--- src/rtl/key_input_conditioner.sv ---
// Keypad front-end: two-flop synchroniser, tick-based debounce, press/release/
// long-press pulses, per-key pending bits and a small ordered event queue with
// a valid/ready handshake. Downstream logic uses only the clean outputs.
module key_input_conditioner #(
  parameter int N_KEYS     = 12,
  parameter int DEB_TICKS  = 4,
  parameter int LONG_TICKS = 100,
  parameter int FIFO_DEPTH = 4
) (
  input  logic              clk,
  input  logic              rst_n,
  input  logic              tick,
  input  logic [N_KEYS-1:0] key_raw,
  output logic [N_KEYS-1:0] key_level,
  output logic [N_KEYS-1:0] key_press,
  output logic [N_KEYS-1:0] key_release,
  output logic [N_KEYS-1:0] key_long,
  output logic              evt_valid,
  output logic [3:0]        evt_code,
  output logic              evt_long,
  input  logic              evt_ready,
  output logic              evt_overflow,
  input  logic              ovf_clr
);

  localparam int CODE_W = 4;
  localparam int N_SRC  = 2 * N_KEYS;
  localparam int PTR_W  = (FIFO_DEPTH > 1) ? $clog2(FIFO_DEPTH) : 1;
  localparam int CNT_W  = PTR_W + 1;

  localparam logic [3:0]       DEB_LAST  = 4'(DEB_TICKS - 1);
  localparam logic [9:0]       HOLD_LAST = 10'(LONG_TICKS - 1);
  localparam logic [9:0]       HOLD_MAX  = 10'(LONG_TICKS);
  localparam logic [CNT_W-1:0] CNT_FULL  = CNT_W'(FIFO_DEPTH);

  logic [N_KEYS-1:0] sync_meta;
  logic [N_KEYS-1:0] sync_s;
  logic [3:0]        deb_cnt  [N_KEYS];
  logic [9:0]        hold_cnt [N_KEYS];

  // Pending bits: [N_KEYS-1:0] are press events, [N_SRC-1:N_KEYS] long events.
  logic [N_SRC-1:0]  pend_q;
  logic [N_SRC-1:0]  pend_set;
  logic [N_SRC-1:0]  grant;
  logic [N_SRC-1:0]  grant_eff;
  logic              req_any;
  logic [CODE_W-1:0] req_code;
  logic              req_long;

  logic [CODE_W:0]    fifo_mem [FIFO_DEPTH];
  logic [PTR_W-1:0]   wr_ptr;
  logic [PTR_W-1:0]   rd_ptr;
  logic [CNT_W-1:0]   fifo_cnt;
  logic               fifo_full;
  logic               push;
  logic               pop;
  logic [CODE_W:0]    head;

  // Two-flop synchroniser on every raw pin.
  always_ff @(posedge clk) begin
    if (!rst_n) begin
      sync_meta <= '0;
      sync_s    <= '0;
    end else begin
      // NOTE: state is updated with <= so every flop samples pre-edge values;
      // with = the second stage would see this cycle's first stage and the
      // synchroniser would collapse to one flop.
      sync_meta <= key_raw;
      sync_s    <= sync_meta;
    end
  end

  // Debounce: a level change is accepted after DEB_TICKS disagreeing ticks.
  always_ff @(posedge clk) begin
    if (!rst_n) begin
      for (int i = 0; i < N_KEYS; i++) deb_cnt[i] <= '0;
      key_level   <= '0;
      key_press   <= '0;
      key_release <= '0;
    end else begin
      key_press   <= '0;
      key_release <= '0;
      for (int i = 0; i < N_KEYS; i++) begin
        if (sync_s[i] == key_level[i]) begin
          deb_cnt[i] <= '0;
        end else if (tick) begin
          if (deb_cnt[i] == DEB_LAST) begin
            key_level[i]   <= ~key_level[i];
            key_press[i]   <= ~key_level[i];
            key_release[i] <= key_level[i];
            deb_cnt[i]     <= '0;
          end else begin
            deb_cnt[i] <= deb_cnt[i] + 4'd1;
          end
        end
      end
    end
  end

  // Hold timer: saturates at LONG_TICKS so a hold yields exactly one long pulse.
  always_ff @(posedge clk) begin
    if (!rst_n) begin
      for (int i = 0; i < N_KEYS; i++) hold_cnt[i] <= '0;
      key_long <= '0;
    end else begin
      key_long <= '0;
      for (int i = 0; i < N_KEYS; i++) begin
        if (!key_level[i]) begin
          hold_cnt[i] <= '0;
        end else if (tick && (hold_cnt[i] != HOLD_MAX)) begin
          hold_cnt[i] <= hold_cnt[i] + 10'd1;
          if (hold_cnt[i] == HOLD_LAST) key_long[i] <= 1'b1;
        end
      end
    end
  end

  assign pend_set  = {key_long, key_press};
  assign fifo_full = (fifo_cnt == CNT_FULL);
  assign pop       = (fifo_cnt != '0) && evt_ready;
  assign push      = req_any && !fifo_full;
  assign grant_eff = push ? grant : '0;

  // Fixed-priority arbiter: lowest pending index wins (presses before longs).
  always_comb begin
    // NOTE: every output of this block gets a default before the loop;
    // otherwise the paths where nothing is pending would infer latches.
    grant    = '0;
    req_any  = 1'b0;
    req_code = '0;
    req_long = 1'b0;
    for (int i = 0; i < N_SRC; i++) begin
      if (!req_any && pend_q[i]) begin
        req_any  = 1'b1;
        grant[i] = 1'b1;
        if (i < N_KEYS) begin
          req_code = CODE_W'(i);
          req_long = 1'b0;
        end else begin
          req_code = CODE_W'(i - N_KEYS);
          req_long = 1'b1;
        end
      end
    end
  end

  // Pending bits and sticky overflow; a bit granted this cycle is not lost.
  always_ff @(posedge clk) begin
    if (!rst_n) begin
      pend_q       <= '0;
      evt_overflow <= 1'b0;
    end else begin
      pend_q <= (pend_q & ~grant_eff) | pend_set;
      if (|(pend_set & pend_q & ~grant_eff)) evt_overflow <= 1'b1;
      else if (ovf_clr)                      evt_overflow <= 1'b0;
    end
  end

  // Queue storage: written on push only.
  always_ff @(posedge clk) begin
    // NOTE: the storage array has no reset; emptiness is tracked by the
    // pointers and count, and stale entries are never presented as valid.
    if (push) fifo_mem[wr_ptr] <= {req_long, req_code};
  end

  // Queue pointers and occupancy; fullness uses the count before this edge.
  always_ff @(posedge clk) begin
    if (!rst_n) begin
      wr_ptr   <= '0;
      rd_ptr   <= '0;
      fifo_cnt <= '0;
    end else begin
      if (push) wr_ptr <= wr_ptr + PTR_W'(1);
      if (pop)  rd_ptr <= rd_ptr + PTR_W'(1);
      case ({push, pop})
        2'b10:   fifo_cnt <= fifo_cnt + CNT_W'(1);
        2'b01:   fifo_cnt <= fifo_cnt - CNT_W'(1);
        default: fifo_cnt <= fifo_cnt;
      endcase
    end
  end

  assign head      = fifo_mem[rd_ptr];
  assign evt_valid = (fifo_cnt != '0);
  assign evt_code  = evt_valid ? head[CODE_W-1:0] : '0;
  assign evt_long  = evt_valid ? head[CODE_W] : 1'b0;

endmodule

--- config.mk ---
export PLATFORM = asap7
export DESIGN_NAME = key_input_conditioner
export DESIGN_NICKNAME = d
export VERILOG_FILES = /design/src/rtl/key_input_conditioner.sv
export SDC_FILE = /design/constraint.sdc
export NUM_CORES = 1
export LEC_CHECK = 0
export ABC_AREA = 1
export BUFFER_PORTS_ARGS = -buffer_cell BUFx2_ASAP7_75t_R
export CORE_ASPECT_RATIO = 0.5
export CORE_UTILIZATION = 27
export CORNER = BC
export DETAILED_ROUTE_END_ITERATION = 16
export PLACE_DENSITY_LB_ADDON = 0.08
export RECOVER_POWER = 100
export SYNTH_ARGS = -nofsm -noshare
export SYNTH_HDL_FRONTEND = slang
export SYNTH_SLANG_ARGS = --single-unit
export TNS_END_PERCENT = 10
--- constraint.sdc ---
# times in ps, capacitances in fF
create_clock -name clk -period 325 [get_ports clk]
set_input_delay 32.5 -clock clk [delete_from_list [all_inputs] [get_ports clk]]
set_output_delay 32.5 -clock clk [all_outputs]
set_load 1 [all_outputs]
# After elaboration in Yosys (flattened, before gate mapping)
# Memory sizes are Yosys's and may differ from the RTL's. A register that Yosys moved wholly into a read port is not among the register bits.
# Cells that the tools add are included.
# word_totals
out_inout_bits	55
reg_bits	104
memories	3
in_bits	17
ram_bits	188
mem_bits_ro	0
latch_bits	0
wordCells	745
# memory_table
name	words	width	rd	rd_clocked_by_memory_dff	wr	line_no	rtl
hold_cnt	12	10	12	0	12	39	logic [9:0] hold_cnt [N_KEYS];
deb_cnt	12	4	12	0	12	38	logic [3:0] deb_cnt [N_KEYS];
fifo_mem	4	5	1	1	1	50	logic [CODE_W:0] fifo_mem [FIFO_DEPTH];
# op_classes
div_mod_pow	0
reduce_logical	101
n_eq_ne	51
mul	0
bitwise_logic	103
mux	404
shift	0
n_addsub	28
magnitude_cmp	0
# ops
op	n
$mux 1	317
$mux 10	24
$mux 4	59
$add 10x1->10 const B	12
$eq 10x7->1 const B	12
$ne 10x7->1 const B	12
$and 24x24->24	3
$reduce_and 3->1	24
$or 1x1->1	60
$add 4x1->4 const B	12
$eq 4x2->1 const B	12
$reduce_or 4->1	12
$not 1->1	38
$logic_and 1x1->1	37
$logic_not 1->1	24
$mux 24	1
$not 24->24	1
$or 24x24->24	1
$reduce_or 24->1	1
$eq 1x1->1	12
$pmux 3 s2	1
$add 2x1->2 const B	2
$mux 2	2
$reduce_bool 2->1	2
6 further kinds	6

# Logic depth before layout (Yosys ltp)
# Gate-level depths: netlist of run 1.
# logic_depth
depth_word	76
ltp_mapped	17
mapped_depth_nobuf	16

# Worst setup path after synthesis of run 1
# Ideal clock, no wire load.
# synth_timing
kind	register -> register
startpoint	register pend_q[1]
endpoint	memory fifo_mem[3][2] (netlist bit)
t_arrival_ps	289.4
slack_ps	20.6
path_stages_with_launch	16
synth_period_minus_slack_ps	304.4
required_time_ps	309.9
n_path_buf	1
setup_ps	15.1
path_cell_list	DFFHQNx1 > NAND2x2 > NOR2x2 > NAND3x2 > NOR3x2 > NAND3x2 > NOR2x1 > NAND3x1 > NOR2x2 > NAND3x2 > OAI21x1 > NOR2x2 > NAND2x1 > BUFx3 > NAND2x1 > OA21x2
# synth_between
elab_chain_len	71
word_cells_on_any_way	92
classes_between	mux (46); reduce/logical (46)
# synth_rtl
item	line_no	rtl
start, declared	42	logic [N_SRC-1:0] pend_q;
start signal, assigned	153	pend_q <= (pend_q & ~grant_eff) | pend_set;
$logic_and 1x1->1 *	133	if (!req_any && pend_q[i]) begin
$mux 1 *	133	
$logic_not 1->1	133	
$logic_and 1x1->1	133	
$mux 1 *	133	
$logic_not 1->1	133	
$logic_and 1x1->1	133	
$mux 1	133	
(+55 left out)	-	
$logic_and 1x1->1	133	
$mux 1	133	
$logic_not 1->1	133	
$logic_and 1x1->1	133	
$mux 1	133	
$logic_and 1x1->1	121	assign push = req_any && !fifo_full;
$mux 1	163	if (push) fifo_mem[wr_ptr] <= {req_long, req_code};
$mux 1 (not written as such)	163	
end, declared	50	
# Mark *: on every way between the ends. The rest lies on a longest branch, timed or not.

# Final worst setup path of run 1
# layout_timing
startpoint	register pend_q[1]
endpoint	register evt_overflow
# layout_between
elab_chain_len	74
word_cells_on_any_way	99
classes_between	mux (48); bitwise (3); reduce/logical (48)
# layout_rtl
item	line_no	rtl
$logic_and 1x1->1	133	
$mux 1	133	
$logic_not 1->1	133	
$logic_and 1x1->1	133	
$mux 1	133	
$logic_not 1->1	133	
$logic_and 1x1->1	133	
$mux 1	133	
(+58 left out)	-	
$logic_and 1x1->1	133	
$mux 1	133	
$logic_and 1x1->1	121	
$mux 24	122	assign grant_eff = push ? grant : '0;
$not 24->24	154	if (|(pend_set & pend_q & ~grant_eff)) evt_overflow <= 1'b1;
$and 24x24->24 *	154	
$reduce_or 24->1 *	154	
$mux 1 or $reduce_bool 2->1 (tied branches)	-	
end signal, assigned	151	evt_overflow <= 1'b0;
end signal, assigned	154	
end signal, assigned	155	else if (ovf_clr) evt_overflow <= 1'b0;
end, declared	22	output logic evt_overflow,
# Marks and branches as above.
# A chain may end at the register's enable or synchronous reset.

==> report_table.html, run 1 <==
<table>
<tr><th>Metric</th><th>Value</th></tr>
<tr><th colspan="2">Outcome</th></tr>
<tr><td>Status</td><td>finished, final reports clean</td></tr>
<tr><th colspan="2">Finish</th></tr>
<tr><td>Ratio of cells with drive above 1 in the final layout</td><td>23.7%</td></tr>
<tr><td>Final layout net count</td><td>1800</td></tr>
<tr><td>Number of inserted diodes</td><td>0</td></tr>
<tr><td>Register Area</td><td>85.7 µm²</td></tr>
<tr><td>Number of fill cells in the layout</td><td>3464</td></tr>
<tr><td>Post-route non-filler standard cell count</td><td>1970</td></tr>
<tr><td>Area Growth Syn to Fin</td><td>9.42%</td></tr>
<tr><td>Area occupied by multi-input gates</td><td>98.1 µm²</td></tr>
<tr><td>Utilization after layout</td><td>29.9%</td></tr>
<tr><th colspan="2">Global routing</th></tr>
<tr><td>All-layer global routing usage</td><td>5.60%</td></tr>
<tr><td>Number of global-route vias before repair</td><td>12500</td></tr>
<tr><td>Wire length of the first global-routing pass</td><td>6.38 mm</td></tr>
<tr><td>Pin count of the biggest net entering global routing</td><td>65</td></tr>
<tr><td>Total congestion overflow</td><td>0</td></tr>
<tr><th colspan="2">Route</th></tr>
<tr><td>M2 Wirelength</td><td>1.97 mm</td></tr>
<tr><td>M3 Wirelength</td><td>1.86 mm</td></tr>
<tr><td>Length of the first detailed-routing pass in iterations</td><td>4</td></tr>
<tr><td>Wirelength, routed</td><td>4.07 mm</td></tr>
<tr><td>DRC</td><td>0</td></tr>
<tr><td>Post-route antenna net violation count</td><td>0</td></tr>
<tr><td>Starting DRC count in detailed routing</td><td>220</td></tr>
<tr><td>Count of vias placed by the detailed router</td><td>13300</td></tr>
<tr><td>M4 wire length</td><td>130 µm</td></tr>
<tr><td>Drt via density</td><td>6.74</td></tr>
<tr><td>Wire length per cell</td><td>2.07 µm</td></tr>
<tr><th colspan="2">Floorplanning</th></tr>
<tr><td>Core Rows</td><td>71</td></tr>
<tr><td>Placeable core region</td><td>740 µm²</td></tr>
<tr><td>Die Height</td><td>21.3 µm</td></tr>
<tr><td>Starting utilization of the core area</td><td>27.3%</td></tr>
<tr><td>Area of the die</td><td>868 µm²</td></tr>
<tr><td>Number of top-level pins</td><td>72</td></tr>
<tr><td>Width of the die</td><td>40.7 µm</td></tr>
<tr><th colspan="2">Synth</th></tr>
<tr><td>Synth warn</td><td>1</td></tr>
<tr><td>Post-Syn Instances</td><td>1670</td></tr>
<tr><td>Top cell type's share of synthesized area</td><td>42.4%</td></tr>
<tr><td>Share of synthesized registers carrying an async set or reset</td><td>0%</td></tr>
<tr><td>Mean post-synth cell area</td><td>0.121 µm²</td></tr>
<tr><td>Sequential fraction of the synthesis area</td><td>42.4%</td></tr>
<tr><td>Register bit total from synthesis</td><td>294</td></tr>
<tr><td>Syn nets</td><td>1687</td></tr>
<tr><td>Dominant cell type by area after synthesis</td><td>DFFHQNx1</td></tr>
<tr><td>Dominant synthesized flop cell</td><td>DFFHQNx1</td></tr>
<tr><td>Most instantiated library cell after synthesis</td><td>INVx1</td></tr>
<tr><td>Number of different library cells in the post-synthesis netlist</td><td>38</td></tr>
<tr><td>Largest cells by area after synthesis</td><td>DFFHQNx1, INVx1, AND3x1</td></tr>
<tr><td>Synthesized cell area</td><td>202 µm²</td></tr>
<tr><td>Top cells by count, synth</td><td>INVx1, DFFHQNx1, AND3x1, AO21x1, NOR2x1</td></tr>
<tr><th colspan="2">Clocking</th></tr>
<tr><td>Skew-Pair Late Insertion Delay</td><td>68 ps</td></tr>
<tr><td>CTS tree</td><td>done</td></tr>
<tr><td>Setup bufs post-CTS</td><td>0</td></tr>
<tr><td>Number of buffers on the longest clock path</td><td>3</td></tr>
<tr><td>Clock transition time at the flip-flop clock pins of the worst setup and hold paths</td><td>14 ps</td></tr>
<tr><td>CTS Root Buffer Type</td><td>BUFx8</td></tr>
<tr><td>H-tree depth</td><td>1</td></tr>
<tr><td>CTS sink count</td><td>294</td></tr>
<tr><td>TritonCTS Buffers</td><td>17</td></tr>
<tr><th colspan="2">Place</th></tr>
<tr><td>Detailed placement HPWL</td><td>2.96 mm</td></tr>
<tr><td>Number of placed instances with taps included</td><td>1904</td></tr>
<tr><td>Post-Place Worst Slack</td><td>10.3 ps</td></tr>
<tr><td>Final estimated routing congestion in global placement</td><td>0.549</td></tr>
<tr><td>PortBufs</td><td>71</td></tr>
<tr><th colspan="2">Setup path</th></tr>
<tr><td>Crit path kind</td><td>register to register</td></tr>
<tr><td>Data required time of the critical path</td><td>386 ps</td></tr>
<tr><td>Arrival time of data at the critical path endpoint</td><td>366 ps</td></tr>
<tr><td>Logic depth of the worst register-to-register path</td><td>17</td></tr>
<tr><td>End of the worst register-to-register path</td><td>evt_overflow$_SDFFE_PN0P_</td></tr>
<tr><td>Type of origin of the critical path</td><td>register</td></tr>
<tr><td>Category of the worst setup path capture point</td><td>register</td></tr>
<tr><td>Internal reg-to-reg setup slack</td><td>20 ps</td></tr>
<tr><td>Worst-path maximum fanout</td><td>19</td></tr>
<tr><td>Crit Reg-Reg Startpoint</td><td>pend_q[1]$_SDFF_PN0_</td></tr>
<tr><th colspan="2">Timing</th></tr>
<tr><td>Aggregate negative setup slack</td><td>0 ps</td></tr>
<tr><td>Highest clock rate</td><td>3280 MHz</td></tr>
<tr><td>Number of failing hold endpoints at the final stage</td><td>0</td></tr>
<tr><td>Final worst clock skew</td><td>7.45 ps</td></tr>
<tr><td>Final Cycle Share</td><td>93.8%</td></tr>
<tr><td>Count of final setup violators</td><td>0</td></tr>
<tr><td>Final critical path time including I/O delays and setup</td><td>305 ps</td></tr>
<tr><td>Number of pins with negative max-slew slack in the final report</td><td>0</td></tr>
<tr><td>Transition at the pin with the smallest max-transition slack</td><td>101 ps</td></tr>
<tr><td>Post-route worst setup slack</td><td>20.2 ps</td></tr>
<tr><td>Worst slew slack as a fraction of its limit</td><td>68.5%</td></tr>
<tr><td>Unrepaired setup endpoints after global routing</td><td>yes</td></tr>
<tr><th colspan="2">Hold path</th></tr>
<tr><td>Hold EP</td><td>key_release[3]$_SDFF_PP0_</td></tr>
<tr><td>Launch point of the worst hold path</td><td>tick</td></tr>
<tr><td>Cell count of the worst hold path</td><td>3</td></tr>
<tr><td>Hold crit path type</td><td>primary input to register</td></tr>
<tr><th colspan="2">Power and ir drop</th></tr>
<tr><td>Final Total Pwr</td><td>2.77 mW</td></tr>
<tr><td>Power per standard cell area</td><td>12500 nW/µm²</td></tr>
<tr><td>Static leakage power</td><td>145 nW</td></tr>
<tr><td>Worst vdd rail ir drop</td><td>5.92 mV</td></tr>
<tr><th colspan="2">Run</th></tr>
<tr><td>Maximum capacitance violations</td><td>0</td></tr>
</table>
stage by stage:
| step | instance area [µm²] | hold slack (ps) |
|---|---|---|
| 3_5_place_dp | 211 | 33.1 |
| 5_1_grt | 221 | 8.10 |
| 2_1_floorplan | 202 | 32.8 |
| 6_report | 221 | 8.47 |
| 4_1_cts | 221 | 0.240 |
| 3_3_place_gp | 211 | 33.0 |
report_power, final:
group / switching, mW / internal (mW)
registers: 0.0334 / 1.43
logic: 0.118 / 0.118
clock network: 0.500 / 0.567
state kept, by name (all words and copies together) (netlist names), 3 cells and up, named ones only:
register,flops
sync_s,12
key_press,12
fifo_cnt,3
hold_cnt,120
key_long,12
fifo_mem,20
sync_meta,12
key_release,12
pend_q,24
key_level,12
deb_cnt,48
cell families (layout without fill, tap and decap cells):
kind of cell	after synthesis	count (layout)	share of synthesized area [%]
compound gates	385	385	19.8
xor+xnor	28	28	2.23
buf+inv	391	513	9.05
flops	294	294	42.4
simple gates	572	572	26.5
metal layers:
metal | global-route usage [%] | share of wire (%)
M6 | 0 | 0
M4 | 0.897 | 3.2
M5 | 0.953 | 2.7
M7 | 0 | 0
M2 | 14.5 | 49
M3 | 10.8 | 46
repair_timing:
action	4_1_cts	5_1_grt
hold buffers	37	1
resized for setup	0	1
hold endpoints to repair	17	1
endpoints found under the setup margin	0	7
how the worst max path moves through the flow:
stage | start | endpoint | slack (ps) | cells after the start
after CTS | pend_q[3]$_SDFF_PN0_ | fifo_mem[3][0]$_DFFE_PP_ | 15 | 14
final | pend_q[1]$_SDFF_PN0_ | evt_overflow$_SDFFE_PN0P_ | 20 | 17
after global routing | pend_q[1]$_SDFF_PN0_ | evt_overflow$_SDFFE_PN0P_ | -0.7 | 17
after floorplan | pend_q[1]$_SDFF_PN0_ | fifo_mem[3][2]$_DFFE_PP_ | 21 | 15
after global placement | pend_q[2]$_SDFF_PN0_ | fifo_mem[3][1]$_DFFE_PP_ | 13 | 14
after detailed placement | pend_q[1]$_SDFF_PN0_ | fifo_mem[3][0]$_DFFE_PP_ | 10 | 14
worst max-delay path, cell delays in order, from the launching register on:
cell	delay (ps)
DFFHQNx1	48
NAND2x2	15
NOR2x2	14
NAND3x2	16
NOR3x2	15
NAND3x2	17
NOR2x1	13
NAND3x1	21
NOR2x2	16
NAND3x2	13
OAI21x1	22
BUFx6f	26
OAI21x1	14
OAI21x1	10
NOR2x1	10
NAND2x1	8
NOR2x1	9
AOI21x1	7
final cells by class:
type	instances	share of cell area, %
multi-input cells	985	44.4
flip-flops and latches	294	38.8
inverters	362	7.18
repair buffers	123	4.25
clock buffers	25	2.95
well taps	178	2.35
clock inverters	3	0.119
layout by cell type, fill, tap and decap left out, drive strengths merged:
cell / count
AND2: 117
INV: 365
AO22: 13
AOI211: 2
OR4: 4
BUF: 148
DFFHQN: 294
XNOR2: 3
OA211: 6
XOR2: 25
AND3: 172
NAND2: 96
NOR2: 128
OR2: 1
OA21: 95
OAI21: 17
AOI22: 1
AO32: 55
NOR3: 8
AOI21: 44
OR5: 6
AND5: 14
OAI22: 1
NAND3: 10
AO21: 149
AND4: 16
AO31: 2
Power figures use the tool's default switching activity.
==> run 2: changes to the inputs <==
Settings changed: CELL_PAD_IN_SITES_DETAIL_PLACEMENT set to 0, CELL_PAD_IN_SITES_GLOBAL_PLACEMENT set to 2, CORE_UTILIZATION 27 to 30, CTS_CLUSTER_SIZE set to 14.
==> run 2 against run 1 <==
Effect of this change:
- power up 4.1%
- via count grew 2.6%
- fmax down 2.3%
- final area hardly changed
- global-route usage rose by 0.75 points
- flip-flop and latch count is the same
- count of clock-buffer cells in the layout stayed put
==> report_table.html, run 2 (synthesis gave the netlist of run 1 again) <==
<table>
<tr><th>Metric</th><th>Value</th></tr>
<tr><th colspan="2">Route</th></tr>
<tr><td>Drt via density</td><td>6.96</td></tr>
<tr><td>Post-route antenna net violation count</td><td>0</td></tr>
<tr><td>Length of the first detailed-routing pass in iterations</td><td>4</td></tr>
<tr><td>Wirelength, routed</td><td>4.16 mm</td></tr>
<tr><td>Starting DRC count in detailed routing</td><td>258</td></tr>
<tr><td>Count of vias placed by the detailed router</td><td>13600</td></tr>
<tr><td>Wire length per cell</td><td>2.13 µm</td></tr>
<tr><td>DRC</td><td>0</td></tr>
<tr><th colspan="2">Clocking</th></tr>
<tr><td>Clock transition time at the flip-flop clock pins of the worst setup and hold paths</td><td>10 ps</td></tr>
<tr><td>Number of buffers on the longest clock path</td><td>3</td></tr>
<tr><td>Skew-Pair Late Insertion Delay</td><td>73 ps</td></tr>
<tr><td>Setup bufs post-CTS</td><td>0</td></tr>
<tr><td>H-tree depth</td><td>1</td></tr>
<tr><td>CTS Root Buffer Type</td><td>BUFx8</td></tr>
<tr><td>CTS sink count</td><td>294</td></tr>
<tr><td>CTS tree</td><td>done</td></tr>
<tr><td>TritonCTS Buffers</td><td>24</td></tr>
<tr><th colspan="2">Setup path</th></tr>
<tr><td>Type of origin of the critical path</td><td>register</td></tr>
<tr><td>CP top delay family</td><td>simple AND/OR/NAND/NOR gates</td></tr>
<tr><td>WP buf/inv</td><td>1</td></tr>
<tr><td>Worst-path cell chain</td><td>NAND2x1 -&gt; NOR2x2 -&gt; NAND3x2 -&gt; NOR3x2 -&gt; NAND3x2 -&gt; NOR2x1 -&gt; NAND3x1 -&gt; NOR2x2 -&gt; NAND3x2 -&gt; OAI21x1 -&gt; BUFx6f -&gt; OAI21x1 -&gt; OAI21x1 -&gt; NOR2x1 -&gt; NAND2x1 -&gt; NOR2x1 -&gt; AOI21x1</td></tr>
<tr><td>Data required time of the critical path</td><td>389 ps</td></tr>
<tr><td>Arrival time of data at the critical path endpoint</td><td>376 ps</td></tr>
<tr><td>Worst-path maximum fanout</td><td>20</td></tr>
<tr><td>Crit path kind</td><td>register to register</td></tr>
<tr><td>Category of the worst setup path capture point</td><td>register</td></tr>
<tr><td>Maximum cell stage delay along the critical path</td><td>39 ps</td></tr>
<tr><td>Slowest-stage cell, CP</td><td>DFFHQNx1</td></tr>
<tr><th colspan="2">Place</th></tr>
<tr><td>Final estimated routing congestion in global placement</td><td>0.544</td></tr>
<tr><td>Detailed placement HPWL</td><td>3.09 mm</td></tr>
<tr><td>PortBufs</td><td>71</td></tr>
<tr><th colspan="2">Hold path</th></tr>
<tr><td>Hold crit path type</td><td>primary input to register</td></tr>
<tr><th colspan="2">Floorplanning</th></tr>
<tr><td>Starting utilization of the core area</td><td>30.5%</td></tr>
<tr><td>Placeable core region</td><td>663 µm²</td></tr>
<tr><td>Area of the die</td><td>788 µm²</td></tr>
<tr><td>Core Rows</td><td>67</td></tr>
<tr><td>Width of the die</td><td>38.7 µm</td></tr>
<tr><td>Die Height</td><td>20.4 µm</td></tr>
<tr><td>Number of top-level pins</td><td>72</td></tr>
<tr><th colspan="2">Power and ir drop</th></tr>
<tr><td>Static leakage power</td><td>145 nW</td></tr>
<tr><td>Final Total Pwr</td><td>2.88 mW</td></tr>
<tr><td>Worst vdd rail ir drop</td><td>3.55 mV</td></tr>
<tr><td>Power per standard cell area</td><td>13000 nW/µm²</td></tr>
<tr><th colspan="2">Finish</th></tr>
<tr><td>Commonest non-fill, non-tap cells in the layout</td><td>INVx1, DFFHQNx1, AND3x1</td></tr>
<tr><td>Area Growth Syn to Fin</td><td>9.52%</td></tr>
<tr><td>Top flop regs</td><td>hold_cnt: 120 flops, deb_cnt: 48 flops, pend_q: 24 flops</td></tr>
<tr><td>Utilization after layout</td><td>33.4%</td></tr>
<tr><td>Top register by number of flip-flops</td><td>hold_cnt</td></tr>
<tr><td>Final layout net count</td><td>1806</td></tr>
<tr><td>Largest register FFs</td><td>120</td></tr>
<tr><td>Most common cell after layout, fill and taps aside</td><td>INVx1</td></tr>
<tr><td>Number of inserted diodes</td><td>0</td></tr>
<tr><td>Ratio of cells with drive above 1 in the final layout</td><td>23.5%</td></tr>
<tr><th colspan="2">Timing</th></tr>
<tr><td>Final worst clock skew</td><td>8.26 ps</td></tr>
<tr><td>Number of pins with negative max-slew slack in the final report</td><td>0</td></tr>
<tr><td>Worst slew slack as a fraction of its limit</td><td>36.2%</td></tr>
<tr><td>Highest clock rate</td><td>3210 MHz</td></tr>
<tr><td>Final Cycle Share</td><td>96.0%</td></tr>
<tr><td>Aggregate negative setup slack</td><td>0 ps</td></tr>
<tr><td>Unrepaired setup endpoints after global routing</td><td>yes</td></tr>
<tr><td>Transition at the pin with the smallest max-transition slack</td><td>204 ps</td></tr>
<tr><td>Final critical path time including I/O delays and setup</td><td>312 ps</td></tr>
<tr><td>Number of failing hold endpoints at the final stage</td><td>0</td></tr>
<tr><td>Worst hold slack after final layout</td><td>2.29 ps</td></tr>
<tr><td>Count of final setup violators</td><td>0</td></tr>
<tr><th colspan="2">Global routing</th></tr>
<tr><td>All-layer global routing usage</td><td>6.35%</td></tr>
<tr><td>Pin count of the biggest net entering global routing</td><td>65</td></tr>
<tr><td>Number of global-route vias before repair</td><td>13000</td></tr>
<tr><td>Wire length of the first global-routing pass</td><td>6.49 mm</td></tr>
<tr><td>Total congestion overflow</td><td>0</td></tr>
<tr><th colspan="2">Outcome</th></tr>
<tr><td>Status</td><td>finished, final reports clean</td></tr>
<tr><th colspan="2">Run</th></tr>
<tr><td>Maximum capacitance violations</td><td>0</td></tr>
</table>
==> run 2: final cells by class <==
type / count / area [µm²]
flip-flops and latches: 294 / 85.7
fillers: 3078 / 442
inverters: 362 / 15.9
well taps: 168 / 4.90
repair buffers: 122 / 9.24
clock buffers: 25 / 7.58
multi-input cells: 985 / 97.9
==> run 2: per-layer routing <==
| layer | vias to the layer above | routed length, µm | global-route usage, % |
|---|---|---|---|
| M1 | 5658 | - | - |
| M2 | 7490 | 1880 | 15.4 |
| M3 | 360 | 2000 | 13.0 |
| M4 | 101 | 173 | 1.32 |
| M5 | 0 | 101 | 0.985 |
| M6 | 0 | 0 | 0 |
| M7 | - | 0 | 0 |
==> run 2: path summary, 6_finish.rpt <==
kind / from / endpoint / slack [ps] / cells after the start
hold / removal: rst_n / sync_s[11]$_SDFF_PN0_ / 2 / 4
setup reg to reg: pend_q[2]$_SDFF_PN0_ / evt_overflow$_SDFFE_PN0P_ / 13 / 17
setup / recovery: pend_q[2]$_SDFF_PN0_ / evt_overflow$_SDFFE_PN0P_ / 13 / 17
hold reg to reg: sync_meta[7]$_SDFF_PN0_ / sync_s[7]$_SDFF_PN0_ / 28 / 1
==> run 2: repair_timing <==
item / CTS / global route
setup endpoints to repair: 0 / 7
hold buffers: 38 / 0
endpoints found under the hold margin: 17 / 0
gates resized for setup: 0 / 1
==> run 2: worst min-delay path: stages <==
cell and delay [ps]:
BUFx2 12, INVx2 6, BUFx6f 20, NOR2x1 11
==> run 2: stage by stage <==
| stage | setup slack, ps | area [µm²] | cells |
|---|---|---|---|
| after floorplan | 20.6 | 202 | 1670 |
| after global placement | 9.13 | 211 | 1893 |
| after detailed placement | 8.64 | 211 | 1893 |
| after CTS | 11.7 | 221 | 1956 |
| after global routing | -2.21 | 221 | 1956 |
| final | 13.0 | 221 | 1956 |
==> run 2: where the power goes <==
group          internal [mW]  switching (mW)
combinational          0.118           0.117
clock                  0.660           0.513
sequential              1.44          0.0344
total                   2.22           0.664
==> run 3: changes to the inputs <==
Settings changed: CORE_MARGIN set to 1.5, RECOVER_POWER 100 to 50.
==> run 3 against run 2 <==
Effect of this change:
- clock skew is 1.4 ps lower
- via count is 0.95% higher
- routed wire length is 2.7% higher
- power is 0.12% lower
- count of clock-buffer cells in the layout stayed put
- clock power hardly changed
==> report_table.html, run 3 (synthesis gave the netlist of run 1 again) <==
<table>
<tr><th>Metric</th><th>Value</th></tr>
<tr><th colspan="2">Route</th></tr>
<tr><td>Length of the first detailed-routing pass in iterations</td><td>4</td></tr>
<tr><td>Post-route antenna net violation count</td><td>0</td></tr>
<tr><td>Wirelength, routed</td><td>4.27 mm</td></tr>
<tr><td>M3 Wirelength</td><td>2.01 mm</td></tr>
<tr><td>Count of vias placed by the detailed router</td><td>13700</td></tr>
<tr><td>M2 Wirelength</td><td>1.95 mm</td></tr>
<tr><td>Wire length per cell</td><td>2.18 µm</td></tr>
<tr><td>M4 wire length</td><td>199 µm</td></tr>
<tr><td>DRC</td><td>0</td></tr>
<tr><td>Starting DRC count in detailed routing</td><td>231</td></tr>
<tr><td>Drt via density</td><td>7.01</td></tr>
<tr><th colspan="2">Finish</th></tr>
<tr><td>Top flop regs</td><td>hold_cnt: 120 flops, deb_cnt: 48 flops, pend_q: 24 flops</td></tr>
<tr><td>Final layout net count</td><td>1809</td></tr>
<tr><td>Post-route non-filler standard cell count</td><td>1959</td></tr>
<tr><td>Commonest non-fill, non-tap cells in the layout</td><td>INVx1, DFFHQNx1, AND3x1</td></tr>
<tr><td>Largest register FFs</td><td>120</td></tr>
<tr><td>Utilization after layout</td><td>33.4%</td></tr>
<tr><td>Area Growth Syn to Fin</td><td>9.71%</td></tr>
<tr><td>Most common cell after layout, fill and taps aside</td><td>INVx1</td></tr>
<tr><td>Top register by number of flip-flops</td><td>hold_cnt</td></tr>
<tr><td>Ratio of cells with drive above 1 in the final layout</td><td>23.7%</td></tr>
<tr><td>Number of inserted diodes</td><td>0</td></tr>
<tr><th colspan="2">Timing</th></tr>
<tr><td>Number of pins with negative max-slew slack in the final report</td><td>0</td></tr>
<tr><td>Unrepaired setup endpoints after global routing</td><td>yes</td></tr>
<tr><td>Count of final setup violators</td><td>0</td></tr>
<tr><td>Transition at the pin with the smallest max-transition slack</td><td>202 ps</td></tr>
<tr><td>Number of failing hold endpoints at the final stage</td><td>0</td></tr>
<tr><td>Post-route worst setup slack</td><td>9.27 ps</td></tr>
<tr><td>Final critical path time including I/O delays and setup</td><td>316 ps</td></tr>
<tr><td>Worst slew slack as a fraction of its limit</td><td>36.8%</td></tr>
<tr><td>Highest clock rate</td><td>3170 MHz</td></tr>
<tr><td>Final Cycle Share</td><td>97.1%</td></tr>
<tr><td>Final worst clock skew</td><td>6.83 ps</td></tr>
<tr><th colspan="2">Clocking</th></tr>
<tr><td>CTS tree</td><td>done</td></tr>
<tr><td>Clock transition time at the flip-flop clock pins of the worst setup and hold paths</td><td>11 ps</td></tr>
<tr><td>CTS sink count</td><td>294</td></tr>
<tr><td>TritonCTS Buffers</td><td>24</td></tr>
<tr><td>CTS Root Buffer Type</td><td>BUFx8</td></tr>
<tr><td>Setup bufs post-CTS</td><td>0</td></tr>
<tr><td>H-tree depth</td><td>1</td></tr>
<tr><td>Skew-Pair Late Insertion Delay</td><td>72 ps</td></tr>
<tr><td>Number of buffers on the longest clock path</td><td>3</td></tr>
<tr><th colspan="2">Floorplanning</th></tr>
<tr><td>Number of top-level pins</td><td>72</td></tr>
<tr><td>Area of the die</td><td>848 µm²</td></tr>
<tr><td>Placeable core region</td><td>663 µm²</td></tr>
<tr><td>Core Rows</td><td>67</td></tr>
<tr><td>Starting utilization of the core area</td><td>30.5%</td></tr>
<tr><td>Die Height</td><td>21.4 µm</td></tr>
<tr><td>Width of the die</td><td>39.7 µm</td></tr>
<tr><th colspan="2">Run</th></tr>
<tr><td>Maximum capacitance violations</td><td>0</td></tr>
<tr><th colspan="2">Place</th></tr>
<tr><td>Post-Place Worst Slack</td><td>5.06 ps</td></tr>
<tr><td>Number of placed instances with taps included</td><td>1896</td></tr>
<tr><td>PortBufs</td><td>71</td></tr>
<tr><td>Detailed placement HPWL</td><td>3.17 mm</td></tr>
<tr><td>Final estimated routing congestion in global placement</td><td>0.540</td></tr>
<tr><th colspan="2">Global routing</th></tr>
<tr><td>Number of global-route vias before repair</td><td>13000</td></tr>
<tr><td>All-layer global routing usage</td><td>5.92%</td></tr>
<tr><td>Total congestion overflow</td><td>0</td></tr>
<tr><td>Pin count of the biggest net entering global routing</td><td>65</td></tr>
<tr><td>Wire length of the first global-routing pass</td><td>6.54 mm</td></tr>
<tr><th colspan="2">Power and ir drop</th></tr>
<tr><td>Switching power as a share of total power</td><td>23.0%</td></tr>
<tr><td>Worst vdd rail ir drop</td><td>4.41 mV</td></tr>
<tr><td>Net switching power of the design</td><td>0.661 mW</td></tr>
<tr><td>Part of the power in the clock network</td><td>40.6%</td></tr>
<tr><td>Final Total Pwr</td><td>2.88 mW</td></tr>
<tr><td>Power per standard cell area</td><td>13000 nW/µm²</td></tr>
<tr><td>Relative contribution of combinational cells to total power</td><td>8.2%</td></tr>
<tr><td>Part of the total power dissipated in sequential elements</td><td>51.2%</td></tr>
<tr><td>Static leakage power</td><td>146 nW</td></tr>
<tr><td>Cell-internal power</td><td>2.22 mW</td></tr>
<tr><th colspan="2">Setup path</th></tr>
<tr><td>Type of origin of the critical path</td><td>register</td></tr>
<tr><td>Worst-path maximum fanout</td><td>17</td></tr>
<tr><td>Data required time of the critical path</td><td>389 ps</td></tr>
<tr><td>Category of the worst setup path capture point</td><td>register</td></tr>
<tr><td>Arrival time of data at the critical path endpoint</td><td>380 ps</td></tr>
<tr><td>Crit path kind</td><td>register to register</td></tr>
<tr><th colspan="2">Hold path</th></tr>
<tr><td>Hold crit path type</td><td>primary input to register</td></tr>
<tr><th colspan="2">Outcome</th></tr>
<tr><td>Status</td><td>finished, final reports clean</td></tr>
</table>
-- run 3: changes by cell type in the layout (fill, tap and decap cells not counted) --
| cell | previous run | this run |
|---|---|---|
| NOR3x2 | 1 | 2 |
| NOR3x1 | 7 | 6 |
| BUFx3 | 9 | 12 |
-- run 3: layout make-up --
class | instances | area (µm²)
fillers | 3156 | 442
multi-input cells | 985 | 98.1
flip-flops and latches | 294 | 85.7
inverters | 362 | 15.9
repair buffers | 125 | 9.51
clock buffers | 25 | 7.58
well taps | 168 | 4.90
-- run 3: repair_timing --
item | in CTS | in global routing
hold endpoints to repair | 17 | 0
endpoints found under the setup margin | 0 | 7
gates resized for setup | 0 | 1
hold buffers | 38 | 0
-- run 3: worst paths after layout --
path | start | to | slack [ps] | depth (start not counted)
hold / removal | rst_n | sync_s[11]$_SDFF_PN0_ | 2 | 4
setup reg to reg | pend_q[2]$_SDFF_PN0_ | evt_overflow$_SDFFE_PN0P_ | 9 | 17
hold reg to reg | sync_meta[11]$_SDFF_PN0_ | sync_s[11]$_SDFF_PN0_ | 32 | 1
setup / recovery | pend_q[2]$_SDFF_PN0_ | evt_overflow$_SDFFE_PN0P_ | 9 | 17
-- run 3: power groups by stage --
stage / sequential, mW / clock [mW] / combinational (mW)
final: 1.47 / 1.17 / 0.235
after global routing: 1.48 / 1.24 / 0.249
after CTS: 1.48 / 1.20 / 0.237
after detailed placement: 1.51 / 0 / 0.227
after global placement: 1.51 / 0 / 0.224
after floorplan: 1.51 / 0 / 0.200
-- run 3: stage by stage --
step | hold WS, ps | area (µm²) | TNS (ps)
floorplan | 32.8 | 202 | 0
global placement | 33.3 | 211 | 0
detailed placement | 33.4 | 211 | 0
CTS | 0.912 | 222 | 0
global route | 1.94 | 222 | -4.16
finish | 2.03 | 222 | 0
-- run 3: worst max-delay path: stages (launching register included) --
cell and delay, ps:
DFFHQNx1 39, NAND2x1 21, NOR2x2 15, NAND3x2 16
NOR3x2 16, NAND3x2 17, NOR2x1 13, NAND3x1 21
NOR2x2 16, NAND3x2 13, OAI21x1 25, BUFx6f 27
OAI21x1 16, OAI21x1 10, NOR2x1 10, NAND2x1 8
NOR2x1 10, AOI21x1 7
-- run 3: routing by layer --
| layer | track usage (%) | part of all wire [%] | up-vias |
|---|---|---|---|
| M7 | 0 | 0 | - |
| M6 | 0 | 0 | 0 |
| M5 | 0.970 | 2.6 | 0 |
| M4 | 1.36 | 4.7 | 98 |
| M3 | 12.0 | 47 | 399 |
| M2 | 14.3 | 46 | 7579 |
| M1 | - | - | 5662 |
